## config.mk

```make
export PLATFORM = asap7
export DESIGN_NAME = neopixel_rx
export DESIGN_NICKNAME = d
export VERILOG_FILES = /design/src/rtl/neopixel_rx.sv
export SDC_FILE = /design/constraint.sdc
export NUM_CORES = 1
export LEC_CHECK = 0
export BUFFER_PORTS_ARGS = -buffer_cell BUFx2_ASAP7_75t_R
export CAP_MARGIN = 20
export CORE_MARGIN = 1.5
export CORE_UTILIZATION = 45
export CORNER = BC
export CTS_CLUSTER_DIAMETER = 20
export DETAILED_ROUTE_END_ITERATION = 16
export SLEW_MARGIN = 15
export SYNTH_ARGS = -nofsm -noshare
export SYNTH_HDL_FRONTEND = slang
export SYNTH_SLANG_ARGS = --single-unit
```

## constraint.sdc

```tcl
# times in ps, capacitances in fF
create_clock -name clock -period 310 [get_ports clock]
set_input_delay 46.5 -clock clock [delete_from_list [all_inputs] [get_ports clock]]
set_output_delay 46.5 -clock clock [all_outputs]
set_load 2 [all_outputs]
```

## src/rtl/neopixel_rx.sv

```systemverilog
// WS2812 (NeoPixel) receiver: measures high/low pulse widths on the serial line,
// decodes GRB pixels into {R,G,B} words and flags frame boundaries on the latch gap.
module neopixel_rx #(
  parameter int C_PIXELS  = 12,
  parameter int C_FREQ_HZ = 125000000
) (
  input  logic        clock,
  input  logic        reset,
  input  logic        neopixel_in,
  input  logic        clear_status,
  output logic        pixel_valid,
  output logic [23:0] pixel_data,
  output logic [7:0]  pixel_index,
  output logic        frame_done,
  output logic [7:0]  frame_pixels,
  output logic [3:0]  status
);

  localparam longint unsigned C_REF_HZ = 64'd125000000;
  localparam logic [15:0] C_MIN_HIGH     = 16'((64'd12   * 64'(C_FREQ_HZ)) / C_REF_HZ);
  localparam logic [15:0] C_BIT_THRESH   = 16'((64'd75   * 64'(C_FREQ_HZ)) / C_REF_HZ);
  localparam logic [15:0] C_MAX_HIGH     = 16'((64'd250  * 64'(C_FREQ_HZ)) / C_REF_HZ);
  localparam logic [15:0] C_LATCH_CYCLES = 16'((64'd6250 * 64'(C_FREQ_HZ)) / C_REF_HZ);

  typedef enum logic [1:0] {ST_SYNC, ST_IDLE, ST_HIGH, ST_LOW} state_t;

  state_t      state, state_next;
  logic        sync_a, sync_b, line_d;
  logic        rise, fall;
  logic [15:0] high_cnt, low_cnt;
  logic [23:0] shift_reg;
  logic [4:0]  bit_cnt;
  logic [7:0]  pix_cnt;
  logic        word_done, bump;
  logic        load_high, inc_high, clr_low, inc_low;
  logic        shift_en, shift_val;
  logic        err_glitch, err_long, latch;
  logic        index_ok, overrun_set, partial_set;
  logic [3:0]  status_set;

  // Two flops resynchronise the pin, the third gives the previous level for edges.
  always_ff @(posedge clock or negedge reset) begin
    if (!reset) begin
      sync_a <= 1'b0;
      sync_b <= 1'b0;
      line_d <= 1'b0;
    end else begin
      sync_a <= neopixel_in;
      sync_b <= sync_a;
      line_d <= sync_b;
    end
  end

  assign rise = sync_b & ~line_d;
  assign fall = ~sync_b & line_d;

  always_ff @(posedge clock or negedge reset) begin
    if (!reset) state <= ST_SYNC;
    else        state <= state_next;
  end

  always_comb begin
    state_next = state;
    load_high  = 1'b0;
    inc_high   = 1'b0;
    clr_low    = 1'b0;
    inc_low    = 1'b0;
    shift_en   = 1'b0;
    shift_val  = 1'b0;
    err_glitch = 1'b0;
    err_long   = 1'b0;
    latch      = 1'b0;
    case (state)
      ST_SYNC: begin
        if (sync_b) begin
          clr_low = 1'b1;
        end else begin
          inc_low = 1'b1;
          if (low_cnt >= C_LATCH_CYCLES - 16'd1) state_next = ST_IDLE;
        end
      end
      ST_IDLE: begin
        if (rise) begin
          load_high  = 1'b1;
          state_next = ST_HIGH;
        end
      end
      ST_HIGH: begin
        // high_cnt equals the number of cycles the pin was high when the fall arrives
        if (fall) begin
          clr_low = 1'b1;
          if (high_cnt < C_MIN_HIGH) begin
            err_glitch = 1'b1;
            state_next = ST_SYNC;
          end else begin
            shift_en   = 1'b1;
            shift_val  = (high_cnt >= C_BIT_THRESH);
            state_next = ST_LOW;
          end
        end else if (high_cnt >= C_MAX_HIGH) begin
          err_long   = 1'b1;
          clr_low    = 1'b1;
          state_next = ST_SYNC;
        end else begin
          inc_high = 1'b1;
        end
      end
      ST_LOW: begin
        if (rise) begin
          load_high  = 1'b1;
          state_next = ST_HIGH;
        end else begin
          inc_low = 1'b1;
          if (low_cnt >= C_LATCH_CYCLES - 16'd1) begin
            latch      = 1'b1;
            state_next = ST_IDLE;
          end
        end
      end
      default: state_next = ST_SYNC;
    endcase
  end

  assign index_ok    = 32'(pixel_index) < 32'(C_PIXELS);
  assign overrun_set = word_done & ~index_ok;
  assign partial_set = latch & (bit_cnt != 5'd0);
  assign status_set  = {overrun_set, partial_set, err_long, err_glitch};

  // Datapath: pulse counters, bit assembly, pixel/frame reporting and sticky status.
  always_ff @(posedge clock or negedge reset) begin
    if (!reset) begin
      high_cnt     <= 16'd0;
      low_cnt      <= 16'd0;
      shift_reg    <= 24'd0;
      bit_cnt      <= 5'd0;
      pix_cnt      <= 8'd0;
      word_done    <= 1'b0;
      bump         <= 1'b0;
      pixel_valid  <= 1'b0;
      pixel_data   <= 24'd0;
      pixel_index  <= 8'd0;
      frame_done   <= 1'b0;
      frame_pixels <= 8'd0;
      status       <= 4'd0;
    end else begin
      pixel_valid <= 1'b0;
      frame_done  <= 1'b0;
      word_done   <= 1'b0;
      bump        <= 1'b0;

      if (load_high)     high_cnt <= 16'd1;
      else if (inc_high) high_cnt <= high_cnt + 16'd1;

      if (clr_low)                         low_cnt <= 16'd0;
      else if (inc_low && low_cnt != '1)   low_cnt <= low_cnt + 16'd1;

      if (shift_en) begin
        shift_reg <= {shift_reg[22:0], shift_val};
        if (bit_cnt == 5'd23) begin
          bit_cnt   <= 5'd0;
          word_done <= 1'b1;
        end else begin
          bit_cnt <= bit_cnt + 5'd1;
        end
      end

      // The wire carries G,R,B; reorder into R,G,B for the output word.
      if (word_done) begin
        bump <= 1'b1;
        if (pix_cnt != 8'hFF) pix_cnt <= pix_cnt + 8'd1;
        if (index_ok) begin
          pixel_valid <= 1'b1;
          pixel_data  <= {shift_reg[15:8], shift_reg[23:16], shift_reg[7:0]};
        end
      end

      if (bump && pixel_index != 8'hFF) pixel_index <= pixel_index + 8'd1;

      if (latch) begin
        frame_done   <= 1'b1;
        frame_pixels <= pix_cnt;
      end

      if (latch || err_glitch || err_long) begin
        pixel_index <= 8'd0;
        bit_cnt     <= 5'd0;
        pix_cnt     <= 8'd0;
      end

      status <= (clear_status ? 4'd0 : status) | status_set;
    end
  end

endmodule

```

==> results.yml, run 1 <==
floorplan:
  die_h_um: 16.8
  dieArea_um2: 283
  fp.dieW_um: 16.8
  initial_utilization_pct: 46.2
  rows: 50
  coreArea_um2: 186
  pin_count: 50
timing:
  rsz0062_at_grt: "false"
  period_share_pct: 78.8
  worst_pin_slew_ps: 181
  fin_crit_ps: 244
  fin_tns_setup_ps: 0
  relSlewSlack_pct: 43.4
  fin_skew_ps: 4.65
  slew_violations: 0
  hold_slack_ps: 1.31
  hold_violations: 0
  setup_viol: 0
  fmax_mhz: 4090
critical_path:
  crit_start: "low_cnt[0]"
  slowest_delay_ps: 61
  r2r.worst_path.cells: 5
  cp_slowest_cell: "DFFASRHQNx1"
  startpoint_type: "flip-flop"
  critPathArrivalTime_ps: 292
  crit_chain: "OR4x1, NOR2x1, AO22x2, XOR2x2, AND2x2"
  path_depth: 5
  criticalPathCategory: "flip-flop to flip-flop"
  worstPathMaxFanout: 23
  path_buf_inv: 0
  endpoint_kind: "flip-flop"
  cp_top_family: "simple AND/OR/NAND/NOR gates"
  critPathRequiredTime_ps: 358
  timing.rr.start: "low_cnt[0]"
synth:
  yosys_warnings: 1
  synth_cells: 546
  syn-cell-area_um2: 85.8
  synth_area_leaders: "DFFASRHQNx1, OA21x2, INVx1"
  synth_area_leader_cell: "DFFASRHQNx1"
  avgSynthCellArea_um2: 0.157
  seq_area_frac_synth_pct: 53.9
  synth_seq_cells: 122
  synth_top_area_share_pct: 53.9
  ys.flop_type: "DFFASRHQNx1"
  synthArstFlopShare_pct: 100
  synth.distinct_cells: 39
placed_design:
  dp_cells: 798
  dp_hpwl_um: 995
  postPlaceCellArea_um2: 96.4
  io_buffers: 49
  gp_congestion: 0.561
power:
  vdd_drop_max_mv: 4.80
  power_w: 0.00139
  p_per_area_nw_per_um2: 13700
  p_leak_nw: 50.2
routing:
  avgViaCountPerCell: 6.51
  firstDrtPassIters: 3
  antenna_left: 0
  wl_per_cell_um: 1.73
  m4_wirelength_um: 100
  m3WireLength_um: 710
  drc_errors: 0
  wirelength_um: 1440
  vias: 5414
  highest_layer: "M5"
  wl_m2_um: 607
  first_iter_violations: 189
clock_tree:
  cts.path.max_buffers: 2
  cts_tree: "built"
  clk_pin_slew_worst_paths_ps: 11
  clock_latency_ps: 61
  cts_made_buffers: 17
  cts_max_level: 4
  clock_sinks: 122
  clk_root_buffer_cell: "BUFx4"
global_route:
  gr-total-overflow: 0
  grt_pass1_wl_um: 2390
  grt_pass1_vias: 4980
  track_usage_pct: 6.34
  grt_max_degree: 63
layout:
  fill_cells: 997
  area_delta_synth_final_pct: 18.8
  fin_area_um2: 102
  finalNetCount: 724
  stdcell_count: 832
  diodes: 0
  drive_gt1_share_pct: 28.6
outcome:
  outcome: "finished clean"
worst_hold_path:
  hold_path.class: "primary input to async pin"
flow_run:
  maxCapViolations: 0
==> cell usage in the layout (no fill, tap or decap), types with 8 or more instances in the layout <==
master | Yosys | final
AO211x2 | 8 | 8
NAND2x1 | 36 | 36
OA21x2 | 37 | 37
AOI21x1 | 29 | 29
OR4x1 | 9 | 9
AO21x1 | 11 | 11
BUFx2 | 21 | 51
BUFx10 | 0 | 16
XNOR2x2 | 11 | 11
TIEHIx1 | 1 | 122
AND4x1 | 16 | 16
INVx1 | 80 | 80
DFFASRHQNx1 | 122 | 122
AND3x1 | 19 | 19
OR3x1 | 14 | 14
OAI21x1 | 17 | 17
OA211x2 | 14 | 14
NOR2x1 | 24 | 24
AND2x2 | 31 | 31
==> Yosys cell counts (4+ instances only) <==
cell,number
OA21x2,37
OR2x2,6
NAND2x1,36
AND3x1,19
OR4x1,9
INVx1,80
DFFASRHQNx1,122
OR3x1,14
OAI22x1,5
AO21x1,11
AND4x1,16
OAI21x1,17
BUFx2,21
AOI21x1,29
OA211x2,14
AO211x2,8
OR5x1,6
NOR2x1,24
AND2x2,31
XNOR2x2,11
AOI211x1,4
==> layer usage <==
metal	vias up	track usage, %
M3	227	12.3
M7	-	0
M1	2053	-
M4	36	1.83
M6	0	0
M5	0	1.69
M2	3098	15.3
==> worst reg2reg max path: stages, from the launching register on <==
cell and delay (ps):
DFFASRHQNx1 61, OR4x1 54, NOR2x1 13, AO22x2 46, XOR2x2 44, AND2x2 14
==> logic make-up (layout without fill, tap and decap cells) <==
family | after synthesis | after routing | share of synthesized area, %
AOI/OAI and AO/OA | 132 | 132 | 18.6
xor gates and xnor gates | 12 | 12 | 2.24
buffers and inverters | 108 | 173 | 6.71
DFF | 122 | 122 | 53.9
other | 1 | 122 | 0.0510
and+or+nand+nor | 171 | 171 | 18.5
==> repair_timing <==
item,CTS,global route
endpoints found under the hold margin,4,0
setup buffers,0,0
gates resized for setup,0,0
hold buffers,3,0
==> report_power, final <==
part	total, W	internal [W]	switching (W)	leakage [nW]
Clock	0.000693	0.000439	0.000254	4.97
Sequential	0.000470	0.000411	0.0000592	12.3
Combinational	0.000231	0.0000900	0.000141	32.9
Total	0.00139	0.000941	0.000454	50.2
==> path summary, 6_finish.rpt <==
kind / endpoint / slack [ps]
min in group clock: sync_a / 9
hold reg to reg: sync_b / 29
setup / recovery: low_cnt[0] / 66
max in group asynchronous: low_cnt[15] / 217
setup reg to reg: low_cnt[0] / 66
hold / removal: pixel_data[18] / 1
==> area by class of cell <==
cell class | instances | area (µm²) | share of cell area [%]
flip-flops and latches | 122 | 46.2 | 45.3
multi-input cells | 315 | 33.8 | 33.1
tie cells | 122 | 5.34 | 5.23
clock buffers | 24 | 4.77 | 4.67
repair buffers | 61 | 4.77 | 4.67
inverters | 81 | 3.56 | 3.49
well taps | 100 | 2.92 | 2.86
clock inverters | 7 | 0.627 | 0.615
==> per-stage QoR <==
step,setup slack [ps],utilization (%)
after floorplan,103,-
after global placement,75.2,51.9
after detailed placement,72.8,51.9
after CTS,70.6,54.9
after global routing,62.1,54.9
final,65.7,54.9
Power figures use the tool's default switching activity.
==> inputs of run 2 (changes only) <==
Settings changed: PLACE_DENSITY set to 0.67.
Clock period 310 ps to 200 ps, I/O delays scaled along.
==> results.yml, run 2 (same netlist as run 1, synthesis figures left out) <==
outcome:
  outcome: "finished with violations"
  failed_checks: "hold timing"
routing:
  first_iter_violations: 73
  antenna_left: 0
  drc_errors: 0
  avgViaCountPerCell: 6.30
  wirelength_um: 1520
  vias: 5756
  wl_per_cell_um: 1.67
  firstDrtPassIters: 4
critical_path:
  criticalPathCategory: "flip-flop to flip-flop"
  timing.rr.start: "high_cnt[9]"
  critPathRequiredTime_ps: 247
  startpoint_type: "flip-flop"
  worstReg2RegEnd: "high_cnt[1]"
  timing.reg2reg.setup_slack_ps: 3
  worstPathMaxFanout: 7
  critPathArrivalTime_ps: 243
  r2r.worst_path.cells: 6
  endpoint_kind: "flip-flop"
timing:
  worst_pin_slew_ps: 82.5
  relSlewSlack_pct: 74.2
  period_share_pct: 98.3
  fmax_mhz: 5090
  hold_violations: 1
  fin_crit_ps: 197
  slew_violations: 0
  setup_ws_ps: 3.46
  fin_skew_ps: 3.89
  hold_slack_ps: -0.169
  fin_tns_setup_ps: 0
  setup_viol: 0
clock_tree:
  clk_root_buffer_cell: "BUFx4"
  cts_max_level: 4
  cts_tree: "built"
  clk_pin_slew_worst_paths_ps: 11
  cts.path.max_buffers: 2
  clock_sinks: 122
  clock_latency_ps: 63
  cts_made_buffers: 17
global_route:
  track_usage_pct: 6.63
  grt_max_degree: 40
  grt_pass1_vias: 5351
  grt_pass1_wl_um: 2480
  gr-total-overflow: 0
floorplan:
  rows: 50
  initial_utilization_pct: 46.2
  dieArea_um2: 283
  pin_count: 50
  coreArea_um2: 186
  fp.dieW_um: 16.8
  die_h_um: 16.8
placed_design:
  dp_hpwl_um: 1130
  io_buffers: 49
  postPlaceCellArea_um2: 102
  gp_congestion: 0.546
  pre_cts_slack_ps: 0.228
power:
  vdd_drop_max_mv: 7.51
  p_leak_nw: 62.0
  p_per_area_nw_per_um2: 20900
layout:
  finalNetCount: 804
  drive_gt1_share_pct: 36.8
  fin_area_um2: 110
  mostFrequentLayoutCells: "DFFASRHQNx1, TIEHIx1, INVx1, BUFx3, BUFx2"
  area_delta_synth_final_pct: 28.5
  diodes: 0
flow_run:
  maxCapViolations: 0
worst_hold_path:
  hold_path.class: "primary input to async pin"
## run 2: changes by cell type in the layout (fill, tap and decap cells not counted), moves of 3 or more
cell / change
BUFx8: -3
BUFx6f: +14
BUFx2: +7
BUFx3: +59
## run 2: per-layer routing
metal | vias up | routed length [µm] | track usage [%]
M1 | 2214 | - | -
M3 | 250 | 791 | 13.5
M6 | 0 | 0 | 0
M5 | 0 | 25 | 1.65
M4 | 47 | 106 | 2.06
M7 | - | 0 | 0
M2 | 3245 | 600 | 15.2
## run 2: final cells by class
class	instances	area (µm²)
Fill cell	930	75.6
Sequential cell	122	46.2
Multi-Input combinational cell	315	34.2
Timing Repair Buffer	141	12.5
Tie cell	122	5.34
Clock buffer	22	4.48
Inverter	81	3.56
Tap cell	100	2.92
Clock inverter	10	1.12
## run 2: where the power goes
group	internal, W	switching (W)	total [W]
sequential	0.000637	0.0000616	0.000699
clock	0.000660	0.000415	0.00108
combinational	0.000253	0.000281	0.000534
total	0.00155	0.000758	0.00231
## run 2: how the worst max path moves through the flow
| stage | start | end | slack, ps | cells after the start |
|---|---|---|---|---|
| final | high_cnt[9] | high_cnt[1] | 3 | 6 |
| after global routing | state[0] | bit_cnt[3] | -0.05 | 6 |
| after CTS | high_cnt[13] | high_cnt[1] | 0.4 | 6 |
| after detailed placement | state[1] | high_cnt[7] | 0.2 | 6 |
| after global placement | state[1] | pixel_index[3] | 3 | 6 |
| after floorplan | low_cnt[1] | low_cnt[0] | -3 | 7 |
## run 2: stage by stage
step	hold WS [ps]	util, %	power (W)	std cells
CTS	0.381	58.5	0.00230	898
global route	0.953	59.3	0.00238	913
global placement	31.2	54.9	0.00120	854
floorplan	13.1	-	0.00107	667
detailed placement	31.2	54.9	0.00121	854
finish	-0.169	59.3	0.00231	913
## run 2: critical path, stage by stage (launching register included)
cell and delay (ps):
DFFASRHQNx1 44, AND4x1 29, OA211x2 31, BUFx3 18
AND3x2 23, XNOR2x2 22, AND2x2 14
## run 2: repair_timing
item,in CTS,in global routing
endpoints found under the setup margin,17,55
cloned,0,1
hold buffers,8,1
endpoints found under the hold margin,24,1
setup buffers,4,13
pin swaps,0,8
resized for setup,3,10
==> inputs of run 3 (changes only) <==
--- a/config.mk
+++ b/config.mk
@@ -19 +19,2 @@
 export SYNTH_SLANG_ARGS = --single-unit
+export TNS_END_PERCENT = 20
--- a/constraint.sdc
+++ b/constraint.sdc
@@ -4,2 +4,2 @@
 set_output_delay 30 -clock clock [all_outputs]
-set_load 2 [all_outputs]
+set_load 5 [all_outputs]
==> results.yml, run 3 (same netlist as run 1, synthesis figures left out) <==
global_route:
  grt_max_degree: 30
  grt_pass1_vias: 5487
  gr-total-overflow: 0
  grt_pass1_wl_um: 2560
  track_usage_pct: 6.83
worst_hold_path:
  whs_endpoint: "sync_a"
  min_from: "neopixel_in"
  hold_depth: 4
  hold_path.class: "primary input to flip-flop"
placed_design:
  dp_hpwl_um: 1130
  io_buffers: 49
  pre_cts_slack_ps: -1.85
  dp_cells: 860
  gp_congestion: 0.547
layout:
  diodes: 0
  finalNetCount: 804
  fill_cells: 982
  stdcell_count: 912
  mostFrequentLayoutCells: "DFFASRHQNx1, TIEHIx1, INVx1, BUFx3, BUFx2"
  drive_gt1_share_pct: 36.7
  area_delta_synth_final_pct: 27.5
  fin_util_pct: 58.9
floorplan:
  coreArea_um2: 186
  initial_utilization_pct: 46.2
  rows: 50
  pin_count: 50
  fp.dieW_um: 16.8
  die_h_um: 16.8
  dieArea_um2: 283
clock_tree:
  clk_root_buffer_cell: "BUFx4"
  clock_sinks: 122
  cts.path.max_buffers: 2
  cts_tree: "built"
  cts_max_level: 4
  clock_latency_ps: 60
  cts_made_buffers: 17
  clk_pin_slew_worst_paths_ps: 10
critical_path:
  timing.rr.start: "high_cnt[14]"
  startpoint_type: "flip-flop"
  worstPathMaxFanout: 8
  endpoint_kind: "flip-flop"
  crit_chain: "AND4x1, OA211x2, AND5x1, AND3x1, OA21x2"
  timing.reg2reg.setup_slack_ps: -2
  r2r.worst_path.cells: 5
  criticalPathCategory: "flip-flop to flip-flop"
  slowest_delay_ps: 42
  cp_slowest_cell: "DFFASRHQNx1"
  critPathArrivalTime_ps: 247
  worstReg2RegEnd: "high_cnt[7]"
  critPathRequiredTime_ps: 246
timing:
  worst_pin_slew_ps: 77.5
  setup_ws_ps: -1.75
  fin_skew_ps: 3.35
  fin_crit_ps: 202
  fmax_mhz: 4960
  slew_violations: 0
  rsz0062_at_grt: "true"
  hold_slack_ps: 4.28
  hold_violations: 0
  relSlewSlack_pct: 75.8
  setup_viol: 1
  period_share_pct: 101
routing:
  vias: 5742
  firstDrtPassIters: 4
  wirelength_um: 1550
  antenna_left: 0
  avgViaCountPerCell: 6.30
  first_iter_violations: 157
  wl_per_cell_um: 1.70
  drc_errors: 0
power:
  power_w: 0.00226
  vdd_drop_max_mv: 7.64
  p_per_area_nw_per_um2: 20700
  p_leak_nw: 61.2
outcome:
  outcome: "finished with violations"
  failed_checks: "setup timing"
flow_run:
  maxCapViolations: 0
run 3: layout make-up:
type	instances	area (µm²)	area share [%]
flip-flops and latches	122	46.2	42.3
multi-input cells	315	34.0	31.0
repair buffers	141	12.1	11.1
tie cells	122	5.34	4.88
clock buffers	27	4.88	4.46
inverters	81	3.59	3.28
well taps	100	2.92	2.66
clock inverters	4	0.335	0.306
run 3: metrics by stage:
step           setup TNS [ps]  cell area [µm²]
3_5_place_dp            -3.70              102
4_1_cts                 -1.75              109
2_1_floorplan           -3.89             91.2
3_3_place_gp                0              102
6_report                -1.75              109
5_1_grt                 -40.4              109
run 3: metal layers:
metal,share of wire [%],wire length [µm],global-route usage (%)
M2,39,608,15.7
M5,1.7,27,1.62
M6,0,0,0
M3,52,807,13.9
M7,0,0,0
M4,7.0,109,1.98
run 3: what timing repair did:
item,4_1_cts,5_1_grt
pin swaps,3,4
setup buffers,5,6
hold buffers,9,0
endpoints found under the setup margin,39,56
resized for setup,3,7
cloned,0,1
endpoints found under the hold margin,22,0
run 3: how the worst max path moves through the flow:
stage | from | to | slack, ps | cells after the start
5_1_grt | high_cnt[12] | high_cnt[7] | -4 | 5
3_5_place_dp | high_cnt[10] | pix_cnt[2] | -2 | 6
4_1_cts | state[0] | bit_cnt[3] | -1 | 5
6_report | high_cnt[14] | high_cnt[7] | -2 | 5
3_3_place_gp | high_cnt[14] | pix_cnt[3] | 1 | 6
2_1_floorplan | low_cnt[1] | low_cnt[0] | -3 | 7
run 3: power by group:
group          total [W]  internal [W]  switching (W)
sequential      0.000705      0.000637      0.0000676
combinational   0.000515      0.000238       0.000277
clock            0.00104      0.000675       0.000370
total            0.00226       0.00155       0.000714
run 3: worst max-delay path: cells and delay by family, from the launching register on:
family	cells	cell delay, ps
AND/OR/NAND/NOR	3	94
flip-flops	1	42
AO/OA/AOI/OAI	2	49
